The PDK used here is ASAP7 with modified .lib files: the timing, capacitance and power values were changed, while the .lef, .gds and wire RC files are unchanged. All results below are for the modified .lib, and differ from what the original PDK gives.

$ cat config.mk
export PLATFORM = asap7
export DESIGN_NAME = cache_mem_arbiter
export DESIGN_NICKNAME = d
export VERILOG_FILES = /design/src/rtl/diaosi_types_pkg.sv /design/src/rtl/arb_starve_cnt.sv /design/src/rtl/cache_mem_arbiter.sv
export SDC_FILE = /design/constraint.sdc
export NUM_CORES = 1
export LEC_CHECK = 0
export CAP_MARGIN = 30
export CELL_PAD_IN_SITES_DETAIL_PLACEMENT = 0
export CELL_PAD_IN_SITES_GLOBAL_PLACEMENT = 1
export CORE_UTILIZATION = 30
export CORNER = TC
export DETAILED_ROUTE_END_ITERATION = 12
export DONT_BUFFER_PORTS = 1
export PLACE_DENSITY_LB_ADDON = 0.2
export SLEW_MARGIN = 20
export SYNTH_ARGS = -nofsm -noshare
export SYNTH_HDL_FRONTEND = slang
export SYNTH_SLANG_ARGS = --single-unit
export TC_NLDM_LIB_FILES = /design/modified/asap7sc7p5t_AO_RVT_TT_nldm_211120.lib /design/modified/asap7sc7p5t_INVBUF_RVT_TT_nldm_220122.lib /design/modified/asap7sc7p5t_OA_RVT_TT_nldm_211120.lib /design/modified/asap7sc7p5t_SIMPLE_RVT_TT_nldm_211120.lib /design/modified/asap7sc7p5t_SEQ_RVT_TT_nldm_220123.lib
$ cat constraint.sdc
# times in ps, capacitances in fF
create_clock -name CLK -period 290 [get_ports CLK]
set_input_delay 0 -clock CLK [delete_from_list [all_inputs] [get_ports CLK]]
set_output_delay 0 -clock CLK [all_outputs]
set_load 0.5 [all_outputs]
$ cat src/rtl/diaosi_types_pkg.sv
// Shared types for the cache/memory subsystem of the pipelined core.
// The arbiter enumerators carry an ARB_ prefix so they never clash with the
// cache controller state names that live alongside them.
package diaosi_types_pkg;

  typedef enum logic [1:0] {
    ARB_IDLE = 2'd0,
    ARB_DGNT = 2'd1,
    ARB_IGNT = 2'd2
  } arb_state_t;

  localparam int unsigned ARB_STARVE_MAX_DEFAULT = 4;

  // Number of bits needed to hold a counter value in the range 0..max_val.
  function automatic int unsigned starve_width(input int unsigned max_val);
    return $clog2(max_val + 1);
  endfunction

endpackage

$ cat src/rtl/arb_starve_cnt.sv
// Saturating count of dcache word completions granted while the icache is
// kept waiting. The sat flag looks ahead by one increment, so the arbiter
// can release a locked dcache burst on the very word that reaches the limit
// instead of letting one extra word through.
module arb_starve_cnt
  import diaosi_types_pkg::*;
#(
  parameter int unsigned STARVE_MAX = ARB_STARVE_MAX_DEFAULT
) (
  input  logic CLK,
  input  logic nRST,
  input  logic inc,
  input  logic clr,
  output logic sat
);

  localparam int unsigned      CNT_W   = starve_width(STARVE_MAX);
  localparam logic [CNT_W-1:0] CNT_MAX = CNT_W'(STARVE_MAX);
  localparam logic [CNT_W-1:0] CNT_PRE = CNT_W'(STARVE_MAX - 1);

  logic [CNT_W-1:0] starve;

  // Count starved completions, clear on icache service, hold at the limit.
  always_ff @(posedge CLK) begin
    if (!nRST) begin
      starve <= '0;
    end else if (clr) begin
      starve <= '0;
    end else if (inc && (starve != CNT_MAX)) begin
      starve <= starve + 1'b1;
    end
  end

  assign sat = (starve == CNT_MAX) || (inc && (starve == CNT_PRE));

endmodule

$ cat src/rtl/cache_mem_arbiter.sv
// Sequences the single-ported main RAM between the icache and dcache.
// The dcache normally wins, may hold the RAM across a two-word block with
// dlock, and is pre-empted once the icache has waited through STARVE_MAX
// dcache words. Data passes through untouched; only routing is decided here.
module cache_mem_arbiter
  import diaosi_types_pkg::*;
#(
  parameter int unsigned STARVE_MAX = ARB_STARVE_MAX_DEFAULT
) (
  input  logic        CLK,
  input  logic        nRST,
  input  logic        iREN,
  input  logic [31:0] iaddr,
  output logic        iwait,
  output logic [31:0] iload,
  input  logic        dREN,
  input  logic        dWEN,
  input  logic [31:0] daddr,
  input  logic [31:0] dstore,
  input  logic        dlock,
  output logic        dwait,
  output logic [31:0] dload,
  output logic        ramREN,
  output logic        ramWEN,
  output logic [31:0] ramaddr,
  output logic [31:0] ramstore,
  input  logic [31:0] ramload,
  input  logic        ramready
);

  arb_state_t state;
  arb_state_t state_next;

  logic d_req;
  logic d_done;
  logic i_done;
  logic starve_inc;
  logic starve_clr;
  logic starve_sat;

  assign d_req  = dREN | dWEN;
  assign d_done = (state == ARB_DGNT) && d_req && ramready;
  assign i_done = (state == ARB_IGNT) && iREN && ramready;

  // A dcache word only counts as starvation while the icache is waiting.
  assign starve_inc = d_done && iREN;
  assign starve_clr = i_done || !iREN;

  arb_starve_cnt #(
    .STARVE_MAX(STARVE_MAX)
  ) u_starve_cnt (
    .CLK (CLK),
    .nRST(nRST),
    .inc (starve_inc),
    .clr (starve_clr),
    .sat (starve_sat)
  );

  // Grant register; reset drops any grant in flight.
  always_ff @(posedge CLK) begin
    if (!nRST) begin
      state <= ARB_IDLE;
    end else begin
      state <= state_next;
    end
  end

  // Grant selection: dcache first unless the icache is starved, grants are
  // held until the word completes or the requester withdraws.
  always_comb begin
    state_next = state;
    case (state)
      ARB_IDLE: begin
        if (d_req && !(starve_sat && iREN)) begin
          state_next = ARB_DGNT;
        end else if (iREN) begin
          state_next = ARB_IGNT;
        end else begin
          state_next = ARB_IDLE;
        end
      end
      ARB_DGNT: begin
        if (!d_req) begin
          state_next = ARB_IDLE;
        end else if (!ramready) begin
          state_next = ARB_DGNT;
        end else if (dlock && !(starve_sat && iREN)) begin
          state_next = ARB_DGNT;
        end else begin
          state_next = ARB_IDLE;
        end
      end
      ARB_IGNT: begin
        if (!iREN || ramready) begin
          state_next = ARB_IDLE;
        end else begin
          state_next = ARB_IGNT;
        end
      end
      default: state_next = ARB_IDLE;
    endcase
  end

  // RAM port steering and per-port completion signalling.
  always_comb begin
    ramREN   = 1'b0;
    ramWEN   = 1'b0;
    ramaddr  = 32'h0;
    ramstore = 32'h0;
    case (state)
      ARB_DGNT: begin
        ramWEN   = dWEN;
        ramREN   = dREN & ~dWEN;
        ramaddr  = daddr;
        ramstore = dstore;
      end
      ARB_IGNT: begin
        ramREN  = iREN;
        ramaddr = iaddr;
      end
      default: begin
        ramREN = 1'b0;
      end
    endcase
    iwait = iREN & ~i_done;
    dwait = d_req & ~d_done;
    iload = i_done ? ramload : 32'h0;
    dload = d_done ? ramload : 32'h0;
  end

endmodule

$ cat asap7_excerpts/config.mk
# From asap7/config.mk (excerpt)
# The design's config.mk overrides what is set with ?=.
export DONT_USE_CELLS          = *x1p*_ASAP7* *xp*_ASAP7*
export DONT_USE_CELLS          += SDF* ICG*
export PLACE_DENSITY ?= 0.60
export MIN_ROUTING_LAYER       ?= M2
export MIN_CLK_ROUTING_LAYER   ?= M4
export MAX_ROUTING_LAYER       ?= M7
$ cat asap7_excerpts/tech.lef
# From asap7/lef/asap7_tech_1x_201209.lef (excerpt)
LAYER M1
  TYPE ROUTING ;
  DIRECTION VERTICAL ;
  PITCH 0.036 ;
  WIDTH 0.018 ;
END M1
LAYER M2
  TYPE ROUTING ;
  DIRECTION HORIZONTAL ;
  WIDTH 0.018 ;
  PITCH 0.045 0.036 ;
END M2
LAYER M3
  TYPE ROUTING ;
  DIRECTION VERTICAL ;
  PITCH 0.036 ;
  WIDTH 0.018 ;
END M3
LAYER M4
  TYPE ROUTING ;
  DIRECTION HORIZONTAL ;
  PITCH 0.048 ;
  WIDTH 0.024 ;
END M4
LAYER M5
  TYPE ROUTING ;
  DIRECTION VERTICAL ;
  PITCH 0.048 ;
  WIDTH 0.024 ;
END M5
LAYER M6
  TYPE ROUTING ;
  DIRECTION HORIZONTAL ;
  PITCH 0.064 ;
  WIDTH 0.032 ;
END M6
LAYER M7
  TYPE ROUTING ;
  DIRECTION VERTICAL ;
  PITCH 0.064 ;
  WIDTH 0.032 ;
  TYPE ROUTING ;
  DIRECTION VERTICAL ;
END M7
# From asap7/lef/asap7sc7p5t_28_R_1x_220121a.lef (excerpt)
SITE asap7sc7p5t
  CLASS CORE ;
  SIZE 0.054 BY 0.270 ;
END asap7sc7p5t
$ cat asap7_excerpts/setRC.tcl
# From asap7/setRC.tcl (excerpt)
# kohm/um and fF/um, for estimates until the routed wires are extracted.
set_layer_rc -layer M2 -resistance 4.62311E-02 -capacitance 1.84542E-01
set_layer_rc -layer M3 -resistance 3.63251E-02 -capacitance 1.53955E-01
set_layer_rc -layer M4 -resistance 2.03083E-02 -capacitance 1.89434E-01
set_layer_rc -layer M5 -resistance 1.93005E-02 -capacitance 1.71593E-01
set_layer_rc -layer M6 -resistance 1.18619E-02 -capacitance 1.76146E-01
set_layer_rc -layer M7 -resistance 1.25311E-02 -capacitance 1.47030E-01
set_wire_rc -signal -resistance 3.23151E-02 -capacitance 1.73323E-01
set_wire_rc -clock -resistance 5.13971E-02 -capacitance 1.44549E-01
$ cat asap7_excerpts/modified/cells.lib
/* Modified .lib (not the original ASAP7 values) */
/* An excerpt, not the whole library; the values are the modified ones that the flow read. Cells:
   for some kinds of gate, the type with the most instances after synthesis (run 1). Some cells of
   the worst setup path after synthesis (run 1) are included. Delay tables are given for some arcs
   of that path, cut to the rows and columns near its slews and loads. Where several tables fit an
   arc's edges, the slowest sets its delay; tables that set no delay on this path are left out.
   Further tables are examples, with their first few index points only. All files have the units and
   conditions of the first. Everything else is left out. */
/* /design/modified/asap7sc7p5t_AO_RVT_TT_nldm_211120.lib (modified) */
library (asap7sc7p5t_AO_RVT_TT_nldm_211120) {
  delay_model : table_lookup;
  capacitive_load_unit (1,ff);
  leakage_power_unit : "1pW";
  time_unit : "1ps";
  voltage_unit : "1V";
  input_threshold_pct_fall : 50;
  input_threshold_pct_rise : 50;
  nom_voltage : 0.7;
  output_threshold_pct_fall : 50;
  output_threshold_pct_rise : 50;
  slew_lower_threshold_pct_fall : 10;
  slew_lower_threshold_pct_rise : 10;
  slew_upper_threshold_pct_fall : 90;
  slew_upper_threshold_pct_rise : 90;
  lu_table_template (delay_template_7x7_x1) {
    variable_1 : input_net_transition;
    variable_2 : total_output_net_capacitance;
  }
  power_lut_template (power_template_7x7_x1) {
    variable_1 : input_transition_time;
    variable_2 : total_output_net_capacitance;
  }
  cell (AO22x1_ASAP7_75t_R) {
    area : 0.13122;
    leakage_power () {
      value : 65.805;
    }
    pin (Y) {
      direction : output;
      function : "(A1 * A2) + (B1 * B2)";
      internal_power () {
        related_pin : "B2";
        when : "(!A1 * !A2 * B1)";
        rise_power (power_template_7x7_x1) {
          index_1 ("5, 10, 20");
          index_2 ("0.72, 1.44, 2.88");
          values ( \
            "0.0871492, 0.0907208, 0.094101", \
            "0.0847728, 0.0879799, 0.0914357", \
            "0.0807565, 0.0828675, 0.0860773" \
          );
        }
      }
    }
    pin (A1) {
      direction : input;
      capacitance : 0.317293;
      rise_capacitance : 0.317293;
      fall_capacitance : 0.316826;
    }
    pin (A2) {
      direction : input;
      capacitance : 0.34729;
      rise_capacitance : 0.34362;
      fall_capacitance : 0.34729;
    }
    pin (B1) {
      direction : input;
      capacitance : 0.337392;
      rise_capacitance : 0.337392;
      fall_capacitance : 0.332851;
    }
    pin (B2) {
      direction : input;
      capacitance : 0.359926;
      rise_capacitance : 0.359926;
      fall_capacitance : 0.359753;
    }
  }
  cell (AO31x2_ASAP7_75t_R) {
    area : 0.23328;
    pin (Y) {
      direction : output;
      function : "(A1 * A2 * A3) + (B)";
      timing () {
        related_pin : "B";
        timing_sense : positive_unate;
        timing_type : combinational;
        when : "(A1 * A2 * !A3)";
        cell_rise (delay_template_7x7_x1) {
          index_1 ("10, 20, 40");
          index_2 ("1.44, 2.88");
          values ( \
            "23.2008, 26.9249", \
            "26.2797, 30.0402", \
            "32.2199, 36.0373" \
          );
        }
      }
    }
    pin (A1) {
      direction : input;
      capacitance : 0.941426;
      rise_capacitance : 0.931158;
      fall_capacitance : 0.941426;
    }
    pin (A2) {
      direction : input;
      capacitance : 0.876299;
      rise_capacitance : 0.876299;
      fall_capacitance : 0.874642;
    }
    pin (A3) {
      direction : input;
      capacitance : 0.867553;
      rise_capacitance : 0.867553;
      fall_capacitance : 0.865139;
    }
    pin (B) {
      direction : input;
      capacitance : 0.775009;
      rise_capacitance : 0.775009;
      fall_capacitance : 0.773964;
    }
  }
}
/* /design/modified/asap7sc7p5t_INVBUF_RVT_TT_nldm_220122.lib (modified) */
library (asap7sc7p5t_INVBUF_RVT_TT_nldm_211120) {
  lu_table_template (delay_template_7x7_x1) {
    variable_1 : input_net_transition;
    variable_2 : total_output_net_capacitance;
  }
  power_lut_template (power_template_7x7_x1) {
    variable_1 : input_transition_time;
    variable_2 : total_output_net_capacitance;
  }
  cell (BUFx2_ASAP7_75t_R) {
    area : 0.0729;
    leakage_power () {
      value : 139.155;
    }
    pin (Y) {
      direction : output;
      function : "A";
      timing () {
        related_pin : "A";
        timing_sense : positive_unate;
        timing_type : combinational;
        cell_rise (delay_template_7x7_x1) {
          index_1 ("5, 10");
          index_2 ("1.44, 2.88");
          values ( \
            "12.1688, 14.5512", \
            "13.4461, 15.7785" \
          );
        }
      }
      internal_power () {
        related_pin : "A";
        rise_power (power_template_7x7_x1) {
          index_1 ("5, 10");
          index_2 ("1.44, 2.88, 5.76");
          values ( \
            "0.225931, 0.236735, 0.246492", \
            "0.221192, 0.2311, 0.242148" \
          );
        }
      }
    }
    pin (A) {
      direction : input;
      capacitance : 0.42208;
      rise_capacitance : 0.42208;
      fall_capacitance : 0.422042;
    }
  }
  cell (INVx1_ASAP7_75t_R) {
    area : 0.04374;
    leakage_power () {
      value : 42.4618;
    }
    pin (Y) {
      direction : output;
      function : "!A";
      timing () {
        related_pin : "A";
        timing_sense : negative_unate;
        timing_type : combinational;
        cell_rise (delay_template_7x7_x1) {
          index_1 ("10, 20, 40");
          index_2 ("1.44, 2.88");
          values ( \
            "8.59577, 12.8115", \
            "11.2988, 15.6618", \
            "15.317, 20.8947" \
          );
        }
      }
    }
    pin (A) {
      direction : input;
      capacitance : 0.68812;
      rise_capacitance : 0.68812;
      fall_capacitance : 0.687808;
    }
  }
}
/* /design/modified/asap7sc7p5t_OA_RVT_TT_nldm_211120.lib (modified) */
library (asap7sc7p5t_OA_RVT_TT_nldm_211120) {
  lu_table_template (delay_template_7x7_x1) {
    variable_1 : input_net_transition;
    variable_2 : total_output_net_capacitance;
  }
  cell (OA21x2_ASAP7_75t_R) {
    area : 0.10206;
    leakage_power () {
      value : 96.0239;
    }
    pin (Y) {
      direction : output;
      function : "(A1 * B) + (A2 * B)";
      timing () {
        related_pin : "A1";
        timing_sense : positive_unate;
        timing_type : combinational;
        cell_rise (delay_template_7x7_x1) {
          index_1 ("5, 10, 20");
          index_2 ("1.44, 2.88, 5.76");
          values ( \
            "18.5107, 21.7472, 27.3646", \
            "19.8454, 23.0797, 28.6901", \
            "22.7505, 25.9356, 31.5559" \
          );
        }
      }
    }
    pin (A1) {
      direction : input;
      capacitance : 0.454841;
      rise_capacitance : 0.448659;
      fall_capacitance : 0.454841;
    }
    pin (A2) {
      direction : input;
      capacitance : 0.479611;
      rise_capacitance : 0.478818;
      fall_capacitance : 0.479611;
    }
    pin (B) {
      direction : input;
      capacitance : 0.469576;
      rise_capacitance : 0.469576;
      fall_capacitance : 0.463391;
    }
  }
}
/* /design/modified/asap7sc7p5t_SIMPLE_RVT_TT_nldm_211120.lib (modified) */
library (asap7sc7p5t_SIMPLE_RVT_TT_nldm_211120) {
  lu_table_template (delay_template_7x7_x1) {
    variable_1 : input_net_transition;
    variable_2 : total_output_net_capacitance;
  }
  power_lut_template (power_template_7x7_x1) {
    variable_1 : input_transition_time;
    variable_2 : total_output_net_capacitance;
  }
  cell (AND2x2_ASAP7_75t_R) {
    area : 0.08748;
    leakage_power () {
      value : 127.318;
    }
    pin (Y) {
      direction : output;
      function : "(A * B)";
      internal_power () {
        related_pin : "B";
        rise_power (power_template_7x7_x1) {
          index_1 ("5, 10");
          index_2 ("1.44, 2.88, 5.76");
          values ( \
            "0.208365, 0.217799, 0.227458", \
            "0.204341, 0.21367, 0.223551" \
          );
        }
      }
    }
    pin (A) {
      direction : input;
      capacitance : 0.41566;
      rise_capacitance : 0.41566;
      fall_capacitance : 0.404289;
    }
    pin (B) {
      direction : input;
      capacitance : 0.452637;
      rise_capacitance : 0.452381;
      fall_capacitance : 0.452637;
    }
  }
  cell (AND5x1_ASAP7_75t_R) {
    area : 0.11664;
    pin (Y) {
      direction : output;
      function : "(A * B * C * D * E)";
      timing () {
        related_pin : "E";
        timing_sense : positive_unate;
        timing_type : combinational;
        cell_rise (delay_template_7x7_x1) {
          index_1 ("5, 10, 20");
          index_2 ("5.76, 11.52, 23.04");
          values ( \
            "45.4789, 63.1414, 97.3928", \
            "46.2127, 63.8697, 98.124", \
            "47.4063, 65.0575, 99.3053" \
          );
        }
      }
    }
    pin (A) {
      direction : input;
      capacitance : 0.44329;
      rise_capacitance : 0.441647;
      fall_capacitance : 0.44329;
    }
    pin (B) {
      direction : input;
      capacitance : 0.402189;
      rise_capacitance : 0.402189;
      fall_capacitance : 0.393003;
    }
    pin (C) {
      direction : input;
      capacitance : 0.401391;
      rise_capacitance : 0.401391;
      fall_capacitance : 0.391202;
    }
    pin (D) {
      direction : input;
      capacitance : 0.402629;
      rise_capacitance : 0.402629;
      fall_capacitance : 0.39153;
    }
    pin (E) {
      direction : input;
      capacitance : 0.434321;
      rise_capacitance : 0.434321;
      fall_capacitance : 0.422359;
    }
  }
  cell (NAND2x2_ASAP7_75t_R) {
    area : 0.1458;
    leakage_power () {
      value : 138.678;
    }
    pin (Y) {
      direction : output;
      function : "(!A) + (!B)";
      timing () {
        related_pin : "A";
        timing_sense : negative_unate;
        timing_type : combinational;
        cell_rise (delay_template_7x7_x1) {
          index_1 ("5, 10, 20");
          index_2 ("1.44, 2.88");
          values ( \
            "8.04024, 10.4084", \
            "9.36117, 11.697", \
            "12.204, 14.5782" \
          );
        }
      }
    }
    pin (A) {
      direction : input;
      capacitance : 2.3449;
      rise_capacitance : 2.3449;
      fall_capacitance : 2.254;
    }
    pin (B) {
      direction : input;
      capacitance : 2.48821;
      rise_capacitance : 2.48653;
      fall_capacitance : 2.48821;
    }
  }
  cell (NOR2x1_ASAP7_75t_R) {
    area : 0.08748;
    leakage_power () {
      value : 70.574;
    }
    pin (Y) {
      direction : output;
      function : "(!A * !B)";
      timing () {
        related_pin : "A";
        timing_sense : negative_unate;
        timing_type : combinational;
        cell_rise (delay_template_7x7_x1) {
          index_1 ("5, 10");
          index_2 ("0.72, 1.44, 2.88");
          values ( \
            "6.17244, 8.03836, 11.7142", \
            "7.17242, 9.05307, 12.7481" \
          );
        }
      }
    }
    pin (A) {
      direction : input;
      capacitance : 0.801088;
      rise_capacitance : 0.770994;
      fall_capacitance : 0.801088;
    }
    pin (B) {
      direction : input;
      capacitance : 0.813744;
      rise_capacitance : 0.813744;
      fall_capacitance : 0.811768;
    }
  }
  cell (OR2x6_ASAP7_75t_R) {
    area : 0.17496;
    leakage_power () {
      value : 226.72;
    }
    pin (Y) {
      direction : output;
      function : "(A) + (B)";
    }
    pin (A) {
      direction : input;
      capacitance : 0.894749;
      rise_capacitance : 0.894749;
      fall_capacitance : 0.894203;
    }
    pin (B) {
      direction : input;
      capacitance : 0.88257;
      rise_capacitance : 0.863095;
      fall_capacitance : 0.88257;
    }
  }
  cell (OR4x1_ASAP7_75t_R) {
    area : 0.10206;
    pin (Y) {
      direction : output;
      function : "(A) + (B) + (C) + (D)";
      timing () {
        related_pin : "D";
        timing_sense : positive_unate;
        timing_type : combinational;
        cell_rise (delay_template_7x7_x1) {
          index_1 ("10, 20, 40");
          index_2 ("0.72, 1.44");
          values ( \
            "15.2419, 18.1473", \
            "18.2259, 21.1124", \
            "22.6463, 25.5531" \
          );
        }
      }
    }
    pin (A) {
      direction : input;
      capacitance : 0.524634;
      rise_capacitance : 0.524634;
      fall_capacitance : 0.521398;
    }
    pin (B) {
      direction : input;
      capacitance : 0.485632;
      rise_capacitance : 0.476145;
      fall_capacitance : 0.485632;
    }
    pin (C) {
      direction : input;
      capacitance : 0.482044;
      rise_capacitance : 0.472586;
      fall_capacitance : 0.482044;
    }
    pin (D) {
      direction : input;
      capacitance : 0.499164;
      rise_capacitance : 0.488217;
      fall_capacitance : 0.499164;
    }
  }
  cell (XNOR2x1_ASAP7_75t_R) {
    area : 0.17496;
    leakage_power () {
      value : 144.056;
    }
    pin (Y) {
      direction : output;
      function : "(A * B) + (!A * !B)";
      timing () {
        related_pin : "A";
        timing_sense : positive_unate;
        timing_type : combinational;
        when : "B";
        cell_rise (delay_template_7x7_x1) {
          index_1 ("5, 10, 20");
          index_2 ("0.72, 1.44");
          values ( \
            "15.2482, 16.9672", \
            "16.3838, 18.0272", \
            "18.8602, 20.4954" \
          );
        }
      }
    }
    pin (A) {
      direction : input;
      capacitance : 1.86906;
      rise_capacitance : 1.82822;
      fall_capacitance : 1.86906;
    }
    pin (B) {
      direction : input;
      capacitance : 1.86511;
      rise_capacitance : 1.85169;
      fall_capacitance : 1.86511;
    }
  }
}
/* /design/modified/asap7sc7p5t_SEQ_RVT_TT_nldm_220123.lib (modified) */
library (asap7sc7p5t_SEQ_RVT_TT_nldm_220123) {
  lu_table_template (delay_template_7x7) {
    variable_1 : input_net_transition;
    variable_2 : total_output_net_capacitance;
  }
  cell (DFFHQNx1_ASAP7_75t_R) {
    area : 0.2916;
    leakage_power () {
      value : 107.976;
    }
    pin (QN) {
      direction : output;
      function : "IQN";
      timing () {
        related_pin : "CLK";
        timing_sense : non_unate;
        timing_type : rising_edge;
        cell_fall (delay_template_7x7) {
          index_1 ("5, 10, 20");
          index_2 ("1.44, 2.88, 5.76");
          values ( \
            "45.5662, 53.0504, 64.2341", \
            "47.1299, 54.6148, 65.7988", \
            "50.0755, 57.5589, 68.7457" \
          );
        }
      }
    }
    pin (CLK) {
      direction : input;
      capacitance : 0.545946;
      rise_capacitance : 0.545637;
      fall_capacitance : 0.545946;
    }
    pin (D) {
      direction : input;
      capacitance : 0.642645;
      rise_capacitance : 0.642645;
      fall_capacitance : 0.639062;
    }
    ff (IQN,IQNN) {
      clocked_on : "CLK";
      next_state : "!D";
    }
  }
}
The following results are with the modified .lib, not the original.
Word-level counts from Yosys, hierarchy flattened
Index checks and enable logic that the tools add are counted.
{ "word_totals": {"register_bits": 5, "latchBits": 0, "mem_bits_rw": 0, "mem_bits_ro": 0, "in_bits": 135, "word_cells": 46, "memories": 0} }
{ "classes": {"add_sub_neg": 1, "mul": 0, "div": 0, "n_lt_le_gt_ge": 0, "n_eq_ne": 5, "shifts": 0, "mux": 13, "bitwise": 8, "n_reduce_logical": 17} }
{ "op_table": {"columns": ["cell", "n"], "rows": [
  ["32-bit two-way mux", 3],
  ["32-bit one-hot mux with 2 select lines", 1],
  ["1-bit logical AND", 10],
  ["2-bit two-way mux", 3],
  ["2-bit one-hot mux with 3 select lines", 1],
  ["1-bit two-way mux", 4],
  ["1-bit NOT", 4],
  ["3-bit by 1-bit adder with 3-bit output (second input constant)", 1],
  ["1-bit bitwise AND", 3],
  ["3-bit by 2-bit == test with 1-bit output (second input constant)", 1],
  ["3-bit == test (second input constant)", 1],
  ["1-bit logical OR", 3],
  ["3-bit inequality test (second input constant)", 1],
  ["2-bit by 1-bit == test with 1-bit output (second input constant)", 1],
  ["2-bit == test (second input constant)", 1],
  ["1-bit zero test", 2],
  ["2-bit zero test", 1],
  ["1-bit one-hot mux with 2 select lines", 1],
  ["2-bit OR reduction", 1],
  ["1-bit OR", 1]
]} }

Logic depth before layout (Yosys ltp)
Gate-level depths: netlist (run 1).
{ "logic_depth": {"word_depth": 13, "depth_mapped": 6, "depth_no_buf": 4} }

Hierarchy
Synthesis (run 1) repeated with hierarchy kept, for this count alone.
{ "hier_totals": {"hier_cells": 199, "area_unflattened_um2": 24.626} }
{ "modules_own_cells": {"columns": ["mod", "instances", "cells_per_inst", "area_each_um2"], "rows": [
  ["cache_mem_arbiter", 1, 179, 22.264],
  ["arb_starve_cnt", 1, 20, 2.362]
]} }

Worst setup path after synthesis (run 1)
Ideal clock, no wire load.
{ "synth_timing": {"path_type": "register -> register", "start": "register u_starve_cnt.starve[1]", "end": "register state[0]", "arrival_ps": 140.6, "required_time_ps": 272.6, "slack_ps": 132.0, "path_stages_with_launch": 5, "path_buffers": 0, "path_cell_list": "DFFHQNx1 -> INVx1 -> OR4x1 -> AND5x1 -> AO31x2"} }
{ "synth_between": {"elab_chain_cells": 10, "word_cells_on_any_way": 13, "classes_between": "eq/ne: 2; mux: 5; reduce/logical: 6"} }
{ "synth_lines": {"columns": ["item", "line", "text"], "rows": [
  ["from (decl)", "arb_starve_cnt.sv:21", "logic [CNT_W-1:0] starve;"],
  ["from (signal assigned)", "arb_starve_cnt.sv:30", "starve <= starve + 1'b1;"],
  ["3-bit by 2-bit == test with 1-bit output", "arb_starve_cnt.sv:34", "assign sat = (starve == CNT_MAX) || (inc && (starve == CNT_PRE));"],
  ["1-bit logical AND", "arb_starve_cnt.sv:34", null],
  ["1-bit logical OR *", "arb_starve_cnt.sv:34", null],
  ["1-bit logical AND *", "cache_mem_arbiter.sv:74, cache_mem_arbiter.sv:87", null],
  ["1-bit zero test *", "cache_mem_arbiter.sv:74, cache_mem_arbiter.sv:87", null],
  ["1-bit logical AND", "cache_mem_arbiter.sv:87", "end else if (dlock && !(starve_sat && iREN)) begin"],
  ["1-bit two-way mux", "cache_mem_arbiter.sv:87", null],
  ["1-bit two-way mux", "cache_mem_arbiter.sv:85", "end else if (!ramready) begin"],
  ["1-bit two-way mux", "cache_mem_arbiter.sv:83", "if (!d_req) begin"],
  ["2-bit one-hot mux with 3 select lines *", "cache_mem_arbiter.sv:72", "case (state)"],
  ["to (signal assigned)", "cache_mem_arbiter.sv:64", "state <= state_next;"],
  ["to (decl)", "cache_mem_arbiter.sv:31", "arb_state_t state;"]
]} }
Every way passes the cells marked *; elsewhere a longest branch is shown, timed or not.
A chain may end at the register's enable or synchronous reset.

Final worst setup path (run 1)
{ "layout_timing": {"start": "register state[0]", "end": "output ramaddr[23]"} }
{ "layout_between": {"elab_chain_cells": 2, "word_cells_on_any_way": 3, "classes_between": "eq/ne: 2; mux: 1"} }
{ "layout_lines": {"columns": ["item", "line", "text"], "rows": [
  ["2-bit == test or 2-bit by 1-bit == test with 1-bit output (tied branches)", "cache_mem_arbiter.sv:110", "case (state)"],
  ["32-bit one-hot mux with 2 select lines *", "cache_mem_arbiter.sv:110", null],
  ["to (decl)", "cache_mem_arbiter.sv:25", "output logic [31:0] ramaddr,"]
]} }
Marks and branches as above.

Cells and area after synthesis (run 1), for the excerpt's cell types
{ "synth_cells_by_type": {"columns": ["cell", "n", "area_um2"], "rows": [
  ["AND2x2", 69, 6.036],
  ["AO22x1", 32, 4.199],
  ["BUFx2", 20, 1.458],
  ["INVx1", 7, 0.306],
  ["DFFHQNx1", 5, 1.458],
  ["OA21x2", 3, 0.306],
  ["NOR2x1", 2, 0.175],
  ["AO31x2", 1, 0.233],
  ["OR2x6", 1, 0.175],
  ["XNOR2x1", 1, 0.175],
  ["NAND2x2", 1, 0.146],
  ["AND5x1", 1, 0.117],
  ["OR4x1", 1, 0.102],
  ["types not in the excerpt (12)", 53, 5.190],
  ["total", 197, 20.077]
]} }

Cell delays on the worst setup path before layout (run 1)
Ideal clock, no wire load.
{ "synth_launch": {"path_type": "register -> register", "launch_clock_arrival_ps": 0.0} }
{ "synth_arcs": {"columns": ["cell", "pins", "edges", "input_slew_ps", "load_fF", "cell_delay_ps", "out_arrival_ps"], "rows": [
  ["DFFHQNx1", "CLK -> QN", "rise -> fall", 0.0, 2.56, 49.8, 49.8],
  ["INVx1", "A -> Y", "fall -> rise", 29.5, 2.35, 16.3, 66.1],
  ["OR4x1", "D -> Y", "rise -> rise", 20.3, 1.39, 21.0, 87.1],
  ["AND5x1", "E -> Y", "rise -> rise", 14.6, 0.78, 31.5, 118.6],
  ["AO31x2", "B -> Y", "rise -> rise", 12.9, 0.64, 22.0, 140.6]
]} }
{ "synth_capture": {"arrival_ps": 140.6, "required_time_ps": 272.6, "slack_ps": 132.0} }

The following results are with the modified .lib, not the original.
==> flow_summary.ini, run 1 <==
[status]
status = complete, no violations

[final_layout]
diodes = 0
seqCellArea_um2 = 1.46
utilization_pct = 31.8
design_area_um2 = 21.0
nets = 322
final_layout_size_suffix_gt1_share_pct = 49.5
multiInputGateArea_um2 = 16.4
area_delta_synth_final_pct = 4.65
fillCellCount = 307
finalNonFillerCells = 246

[pwr]
clock_power_share_pct = 27.3
seqPwrFrac_pct = 28.1
combPwrFrac_pct = 44.7
switching_share_pct = 29.2
p_leak_nw = 15.5
power_density_nw_per_um2 = 5700
power.internal_mw = 0.0848
peakVddDrop_mv = 1.33
p_switching_mw = 0.0350

[clocking]
cts_sinks = 5
clk_pin_slew_ps = 9
cts-htree-levels = 1
postCtsHoldBufs = 5
postCtsSetupBuffers = 0
cts_tree = done
cts_resized = 0
clock_latency_ps = 25
root_buffer = BUFx2
cts_buffer_depth = 2
cts_buffers = 3

[global_route]
gr-total-overflow = 0
grt_max_degree = 40
grt_pass1_vias = 2057
grt_usage_pct = 7.29
grt_first_pass_wirelength_um = 959

[run]
drv_cap = 0

[routing]
wl_m2_um = 174
m4_length_um = 189
post-route-drc-count = 0
drtIter0Drc = 33
vias_per_cell = 7.91
drt-pass1-iter-count = 3
wl_m3_um = 254
avgRoutedWirePerCell_um = 2.98
drt-total-wl_um = 734
ant_nets = 0
vias = 1945

[worst_setup_path]
reg2reg_to = u_starve_cnt.starve[0]$_SDFFE_PP0P_
arrival_ps = 201
crit_path_end_kind = primary output
endpoint = ramaddr[23]
cp_max_fo = 37
r2r_start = state[1]$_SDFF_PN0_
crit_start = state[0]$_SDFF_PN0_
r2r_slack_ps = 99
worstRegToRegCells = 7
required_ps = 290
crit_type = register to primary output
start_kind = register

[sta]
min_period_ps = 201
maxSlewHeadroom_pct = 81.0
worst_slew_pin_slew_ps = 60.8
setup_violations = 0
fmax_mhz = 4980
hold_violations = 0
post-route-period-util_pct = 69.3
worst_clock_skew_ps = 1.14
finalSetupTns_ps = 0
grt_setup_unrepaired = false
setup_slack_ps = 89.1
finalMaxSlewViolations = 0

[synth]
synth.net_count = 332
synth-seq-cells = 5
synthFlopType = DFFHQNx1
synthArstFlopShare_pct = 0
synth_cells = 197
postSynthAreaPerCell_um2 = 0.102
synth_top_area_share_pct = 30.1
syn-cell-area_um2 = 20.1
synthTopCellsByCount = 69 x AND2x2, 36 x AND3x1, 32 x AO22x1
ys_types = 25
yosys.cell_count.top_type = AND2x2
yosysWarnings = 1
synth_area_leaders = AND2x2 30%, AO22x1 21%, AND3x1 16%
synth-seq-area-share_pct = 7.26
synth.largest_area_cell = AND2x2

[placement]
io_buffers = 0
hpwl_um = 638
numPlacedInstances = 237
place_congestion = 0.586
dpl_cell_area_um2 = 20.3
pre_cts_slack_ps = 105

[die]
start_util_pct = 30.4
fp.dieH_um = 10.2
rows = 30
pin_count = 267
die_area_um2 = 104
design.core.area_um2 = 66.0
die_x_um = 10.2

[worst_hold_path]
min_path_type = primary input to register
-- layout by cell type, fill, tap and decap left out, types with 2 or more instances in the layout --
| master | n |
|---|---|
| BUFx3 | 4 |
| AND2x2 | 69 |
| INVx1 | 7 |
| AND4x1 | 2 |
| AND3x1 | 36 |
| BUFx2 | 8 |
| AND2x4 | 2 |
| OA21x2 | 3 |
| NOR2x1 | 2 |
| DFFHQNx1 | 5 |
| AOI21x1 | 2 |
| AO22x1 | 32 |
| AO21x1 | 2 |
-- per-layer routing --
metal	up-vias	global-route usage [%]	part of all wire, %
M7	-	0	0
M6	0	0	0
M5	0	5.04	16
M1	661	-	-
M2	828	10.5	24
M4	144	8.63	26
M3	312	12.5	35
-- metrics by stage --
stage | power (mW) | hold WS [ps]
finish | 0.120 | 0.812
floorplan | 0.0877 | 9.42
global route | 0.125 | 0.479
detailed placement | 0.0864 | 10.1
CTS | 0.120 | 0.667
global placement | 0.0864 | 10.4
-- worst min-delay path by stage --
stage / start / endpoint / slack [ps] / depth (start not counted)
2_1_floorplan: dWEN / ramWEN / 9 / 1
3_3_place_gp: dstore[12] / ramstore[12] / 10 / 1
3_5_place_dp: dstore[16] / ramstore[16] / 10 / 1
4_1_cts: dlock / state[0]$_SDFF_PN0_ / 0.7 / 2
5_1_grt: dlock / state[0]$_SDFF_PN0_ / 0.5 / 2
6_report: dlock / state[0]$_SDFF_PN0_ / 0.8 / 2
-- logic make-up after synthesis --
kind of cell	Yosys count	share of synthesized area, %
AND/OR/NAND/NOR	117	53.7
buffers and inverters	32	11.1
AO/OA/AOI/OAI	42	27.1
flip-flops	5	7.26
XOR/XNOR	1	0.871
-- registers in the layout (all words and copies together), names as in the netlist --
| register | flops |
|---|---|
| u_starve_cnt.starve | 3 |
| state | 2 |
-- worst max-delay path, cell delays in order, from the launching register on --
cell      delay, ps
DFFHQNx1         52
INVx1            12
BUFx3            32
AND2x2           40
AO22x1           34
-- power groups by stage --
| stage | sequential (mW) | combinational, mW | clock, mW |
|---|---|---|---|
| CTS | 0.0336 | 0.0541 | 0.0327 |
| detailed placement | 0.0343 | 0.0522 | 0 |
| global route | 0.0337 | 0.0568 | 0.0340 |
| finish | 0.0336 | 0.0535 | 0.0327 |
| global placement | 0.0342 | 0.0522 | 0 |
| floorplan | 0.0342 | 0.0534 | 0 |
-- cell type report --
| class | count | area share (%) |
|---|---|---|
| flip-flops and latches | 5 | 6.94 |
| repair buffers | 9 | 3.40 |
| well taps | 60 | 8.33 |
| inverters | 8 | 1.73 |
| clock buffers | 4 | 1.60 |
| multi-input cells | 160 | 78.0 |
(Power assumes the default switching activity.)
==> run 2, diff against run 1 <==
==> constraint.sdc (replaced) <==
# times in ps, capacitances in fF
create_clock -name CLK -period 180 [get_ports CLK]
set_input_delay 0 -clock CLK [delete_from_list [all_inputs] [get_ports CLK]]
set_output_delay 0 -clock CLK [all_outputs]
set_load 0.5 [all_outputs]
The following results are with the modified .lib, not the original.
==> flow_summary.ini, run 2 (synthesis results as in run 1) <==
[status]
status = complete, no violations

[final_layout]
multiInputGateArea_um2 = 16.4
utilization_pct = 32.2
final_common_cell = AND2x2
largest_reg_flops = 3
reg_top3 = u_starve_cnt.starve: 3 flops, state: 2 flops
design_area_um2 = 21.3
fillCellCount = 319
diodes = 0
finalNonFillerCells = 248
final_cell_mix = 69 x AND2x2, 36 x AND3x1, 32 x AO22x1
seqCellArea_um2 = 1.46
largest-register = u_starve_cnt.starve
nets = 324
area_delta_synth_final_pct = 5.95
final_layout_size_suffix_gt1_share_pct = 51.1

[worst_setup_path]
crit_type = register to primary output
worstPathCellList = INVx2 > AND4x2 > BUFx6f > AND2x2
cp_slowest_cell = DFFHQNx1
required_ps = 180
path_delay_family = flip-flops
critPathBufInv = 2
r2r_start = u_starve_cnt.starve[1]$_SDFFE_PP0P_
crit_path_end_kind = primary output
slowest_delay_ps = 56
arrival_ps = 172
r2r_slack_ps = 16
start_kind = register
critical_path_depth = 4
worstRegToRegCells = 4
reg2reg_to = state[0]$_SDFF_PN0_
cp_max_fo = 31

[routing]
drtIter0Drc = 29
drt-total-wl_um = 734
post-route-drc-count = 0
avgRoutedWirePerCell_um = 2.96
m4_length_um = 195
ant_nets = 0
wl_m3_um = 249
vias_per_cell = 7.82
wl_m2_um = 174
drt-pass1-iter-count = 3
vias = 1939

[worst_hold_path]
hold_depth = 2
min_path_type = primary input to register
min_from = dlock
hold_end = state[0]$_SDFF_PN0_

[pwr]
peakVddDrop_mv = 1.61
power_density_nw_per_um2 = 9150
p_leak_nw = 16.1
power_mw = 0.195

[clocking]
cts_buffer_depth = 2
clock_latency_ps = 24
root_buffer = BUFx2
cts_tree = done
cts_sinks = 5
cts_buffers = 3
clk_pin_slew_ps = 9
cts-htree-levels = 1

[die]
rows = 30
die_area_um2 = 104
design.core.area_um2 = 66.0
pin_count = 267
die_x_um = 10.2
fp.dieH_um = 10.2
start_util_pct = 30.4

[sta]
grt_setup_unrepaired = true
hold_violations = 0
finalMaxSlewViolations = 0
finalSetupTns_ps = 0
post-route-period-util_pct = 95.7
min_period_ps = 172
maxSlewHeadroom_pct = 82.0
worst_clock_skew_ps = 0.952
setup_violations = 0
fmax_mhz = 5800
worst_slew_pin_slew_ps = 57.5
timing.hold.ws_ps = 2.94
setup_slack_ps = 7.70

[placement]
numPlacedInstances = 237
hpwl_um = 638
pre_cts_slack_ps = 11.6
io_buffers = 0
dpl_cell_area_um2 = 20.3
place_congestion = 0.581

[run]
drv_cap = 0

[global_route]
grt_first_pass_wirelength_um = 961
gr-total-overflow = 0
grt_max_degree = 35
grt_pass1_vias = 2037
grt_usage_pct = 7.27
## run 2: changes by cell type in the layout (fill, tap and decap cells not counted)
cell	previous run	this run
BUFx6f	0	1
INVx2	1	2
BUFx3	4	5
AND4x1	2	1
AND4x2	0	1
INVx1	7	6
## run 2: worst max-delay path by stage
| stage | startpoint | end |
|---|---|---|
| 2_1_floorplan | u_starve_cnt.starve[1]$_SDFFE_PP0P_ | state[0]$_SDFF_PN0_ |
| 5_1_grt | state[0]$_SDFF_PN0_ | ramaddr[25] |
| 3_3_place_gp | state[0]$_SDFF_PN0_ | state[0]$_SDFF_PN0_ |
| 4_1_cts | state[0]$_SDFF_PN0_ | dload[24] |
| 3_5_place_dp | state[0]$_SDFF_PN0_ | state[0]$_SDFF_PN0_ |
| 6_report | state[0]$_SDFF_PN0_ | dload[23] |
## run 2: power by group
part	internal, mW	switching [mW]	total (mW)	leakage [nW]
Combinational	0.0470	0.0408	0.0879	15.2
Clock	0.0380	0.0141	0.0521	0.365
Sequential	0.0531	0.00144	0.0546	0.520
Total	0.138	0.0564	0.195	16.1
## run 2: per-layer routing
metal	track usage (%)	part of all wire (%)
M2	11.0	24
M3	12.1	34
M4	8.51	27
M5	5.21	16
M6	0	0
M7	0	0
## run 2: area by class of cell
cell class	count	share of cell area (%)
Clock buffer	4	1.58
Inverter	8	1.78
Multi-Input combinational cell	160	77.1
Sequential cell	5	6.85
Tap cell	60	8.22
Timing Repair Buffer	11	4.46
## run 2: repair_timing
| action | in CTS | in global routing |
|---|---|---|
| endpoints found under the hold margin | 5 | 0 |
| cloned | 0 | 0 |
| hold buffers | 5 | 0 |
| setup endpoints to repair | 55 | 32 |
| setup buffers | 2 | 0 |
| resized for setup | 3 | 1 |
## run 2: worst reg2reg max path, stage delays in order, from the launching register on
cell	delay (ps)
DFFHQNx1	54
INVx1	18
OR4x1	24
AND5x1	34
AO31x2	24
==> run 3, diff against run 2 <==
--- a/config.mk
+++ b/config.mk
@@ -8,6 +8,7 @@
 export CAP_MARGIN = 30
 export CELL_PAD_IN_SITES_DETAIL_PLACEMENT = 0
 export CELL_PAD_IN_SITES_GLOBAL_PLACEMENT = 1
+export CORE_MARGIN = 1
 export CORE_UTILIZATION = 30
 export CORNER = TC
 export DETAILED_ROUTE_END_ITERATION = 12
@@ -16,5 +17,7 @@
 export SLEW_MARGIN = 20
 export SYNTH_ARGS = -nofsm -noshare
 export SYNTH_HDL_FRONTEND = slang
+export SYNTH_HIERARCHICAL = 1
+export SYNTH_MINIMUM_KEEP_SIZE = 0
 export SYNTH_SLANG_ARGS = --single-unit
 export TC_NLDM_LIB_FILES = /design/modified/asap7sc7p5t_AO_RVT_TT_nldm_211120.lib /design/modified/asap7sc7p5t_INVBUF_RVT_TT_nldm_220122.lib /design/modified/asap7sc7p5t_OA_RVT_TT_nldm_211120.lib /design/modified/asap7sc7p5t_SIMPLE_RVT_TT_nldm_211120.lib /design/modified/asap7sc7p5t_SEQ_RVT_TT_nldm_220123.lib
==> constraint.sdc (replaced) <==
# times in ps, capacitances in fF
create_clock -name CLK -period 180 [get_ports CLK]
set_input_delay 54 -clock CLK [delete_from_list [all_inputs] [get_ports CLK]]
set_output_delay 54 -clock CLK [all_outputs]
set_load 0.5 [all_outputs]
The following results are with the modified .lib, not the original.
==> flow_summary.ini, run 3 <==
[status]
status = finished, violations left
violations = negative setup slack

[routing]
vias = 2135
post-route-drc-count = 0
drt-total-wl_um = 824
avgRoutedWirePerCell_um = 2.90
drt-pass1-iter-count = 3
drtIter0Drc = 44
vias_per_cell = 7.52
ant_nets = 0

[die]
fp.dieH_um = 11.1
die_x_um = 11.1
pin_count = 267
die_area_um2 = 122
rows = 33
design.core.area_um2 = 80.4
start_util_pct = 30.6

[final_layout]
diodes = 0
utilization_pct = 37.1
reg_top3 = u_starve_cnt/starve: 3 flops, state: 2 flops
area_delta_synth_final_pct = 21.2
largest-register = u_starve_cnt/starve
final_layout_size_suffix_gt1_share_pct = 71.6
final_common_cell = AND2x4
largest_reg_flops = 3
nets = 354
final_cell_mix = 63 x AND2x4, 37 x AND3x1, 31 x AO22x2

[synth]
synth_cells = 199
synthTopCellsByCount = 59 x AND2x4, 37 x AND3x1, 30 x AO22x2
synthFlopType = DFFHQNx1
synth_top_area_share_pct = 34.9
syn-cell-area_um2 = 24.6
postSynthAreaPerCell_um2 = 0.124
yosys.cell_count.top_type = AND2x4
synth_area_leaders = AND2x4 35%, AO22x2 18%, AND3x1 13%
ys_types = 24
synth-seq-cells = 5
synth-seq-area-share_pct = 5.92
synth.largest_area_cell = AND2x4
synthArstFlopShare_pct = 0
yosysWarnings = 33
synth.net_count = 334

[global_route]
grtUsagem3_pct = 11.7
grt_first_pass_wirelength_mm = 1.11
use_m4_pct = 7.29
gr-total-overflow = 0
grtUsagem2_pct = 12.5
grt_pass1_vias = 2261
busiest_layer = M2
grt_usage_pct = 7.05
grt_max_degree = 34

[clocking]
cts_buffer_depth = 2
clock_latency_ps = 24
cts_tree = done
cts_sinks = 5
cts_buffers = 3
root_buffer = BUFx2
postCtsHoldBufs = 0
clk_pin_slew_ps = 9
cts-htree-levels = 1

[sta]
min_period_ps = 216
setup_violations = 136
setup_slack_ps = -36.3
fmax_mhz = 4620
worst_slew_pin_slew_ps = 40.0
post-route-period-util_pct = 120
timing.hold.ws_ps = 28.1
grt_setup_unrepaired = true
maxSlewHeadroom_pct = 87.5
finalMaxSlewViolations = 0
worst_clock_skew_ps = 1.14
hold_violations = 0

[worst_hold_path]
min_path_type = primary input to register
min_from = nRST

[worst_setup_path]
start_kind = register
crit_path_end_kind = primary output
required_ps = 126
crit_type = register to primary output
arrival_ps = 162
cp_max_fo = 6
crit_start = state[0]$_SDFF_PN0_
r2r_start = state[0]$_SDFF_PN0_

[run]
drv_cap = 0

[pwr]
power_density_nw_per_um2 = 7230
p_leak_nw = 35.3
peakVddDrop_mv = 2.90

[placement]
place_congestion = 0.582
io_buffers = 0
pre_cts_slack_ps = -24.9
hpwl_um = 678
## run 3: changes by cell type in the layout (fill, tap and decap cells not counted), sizes merged, moves of 2 or more
cell	previous run	this run
INV	8	11
OA21	3	5
AND2	71	68
AND5	2	0
OA211	0	3
BUF	15	43
## run 3: final timing paths
kind	end	slack (ps)	cells past startpoint
worst min-delay path	state[1]$_SDFF_PN0_	28	1
worst max register to register	state[0]$_SDFF_PN0_	-16	8
worst max-delay path	iload[29]	-36	5
worst min register to register	u_starve_cnt/starve[2]$_SDFFE_PP0P_	72	2
## run 3: per-layer routing
metal | share of wire (%) | wire, um
M7 | 0 | 0
M6 | 0 | 0
M5 | 12 | 101
M4 | 21 | 174
M3 | 37 | 306
M2 | 29 | 241
## run 3: stage by stage
step / TNS, ps / cells / instance area, um2 / total power, mW
after floorplan: -394 / 199 / 24.9 / 0.138
after global placement: -1174 / 257 / 25.3 / 0.137
after detailed placement: -1232 / 257 / 25.3 / 0.137
after CTS: -3515 / 282 / 29.5 / 0.212
after global routing: -4346 / 284 / 29.8 / 0.224
final: -3426 / 284 / 29.8 / 0.216
## run 3: power by group
group	leakage, nW	switching [mW]	internal (mW)
sequential	0.520	0.000794	0.0519
clock	0.365	0.0137	0.0380
combinational	34.5	0.0364	0.0750
## run 3: final cells by class
type / count / area [um2]
inverters: 11 / 0.510
multi-input cells: 159 / 19.8
fillers: 364 / 50.5
clock buffers: 4 / 0.335
repair buffers: 39 / 5.79
well taps: 66 / 1.92
flip-flops and latches: 5 / 1.46
## run 3: logic make-up (layout without fill, tap and decap cells)
group	after synthesis	after routing	synth area share (%)
and+or+nand+nor	115	115	54.9
AOI/OAI and AO/OA	44	44	24.5
buffers and inverters	35	54	14.6
DFF	5	5	5.92
## run 3: repair_timing
action | in CTS | in global routing
setup buffers | 11 | 2
resized for setup | 44 | 11
setup endpoints to repair | 134 | 137
cloned | 11 | 2
pin swaps | 9 | 9
## run 3: critical path, cell delays in order (launching register included)
cell      delay [ps]
DFFHQNx1          51
BUFx3             16
AND4x2            29
BUFx6f            14
BUFx6f            13
AND2x4            13
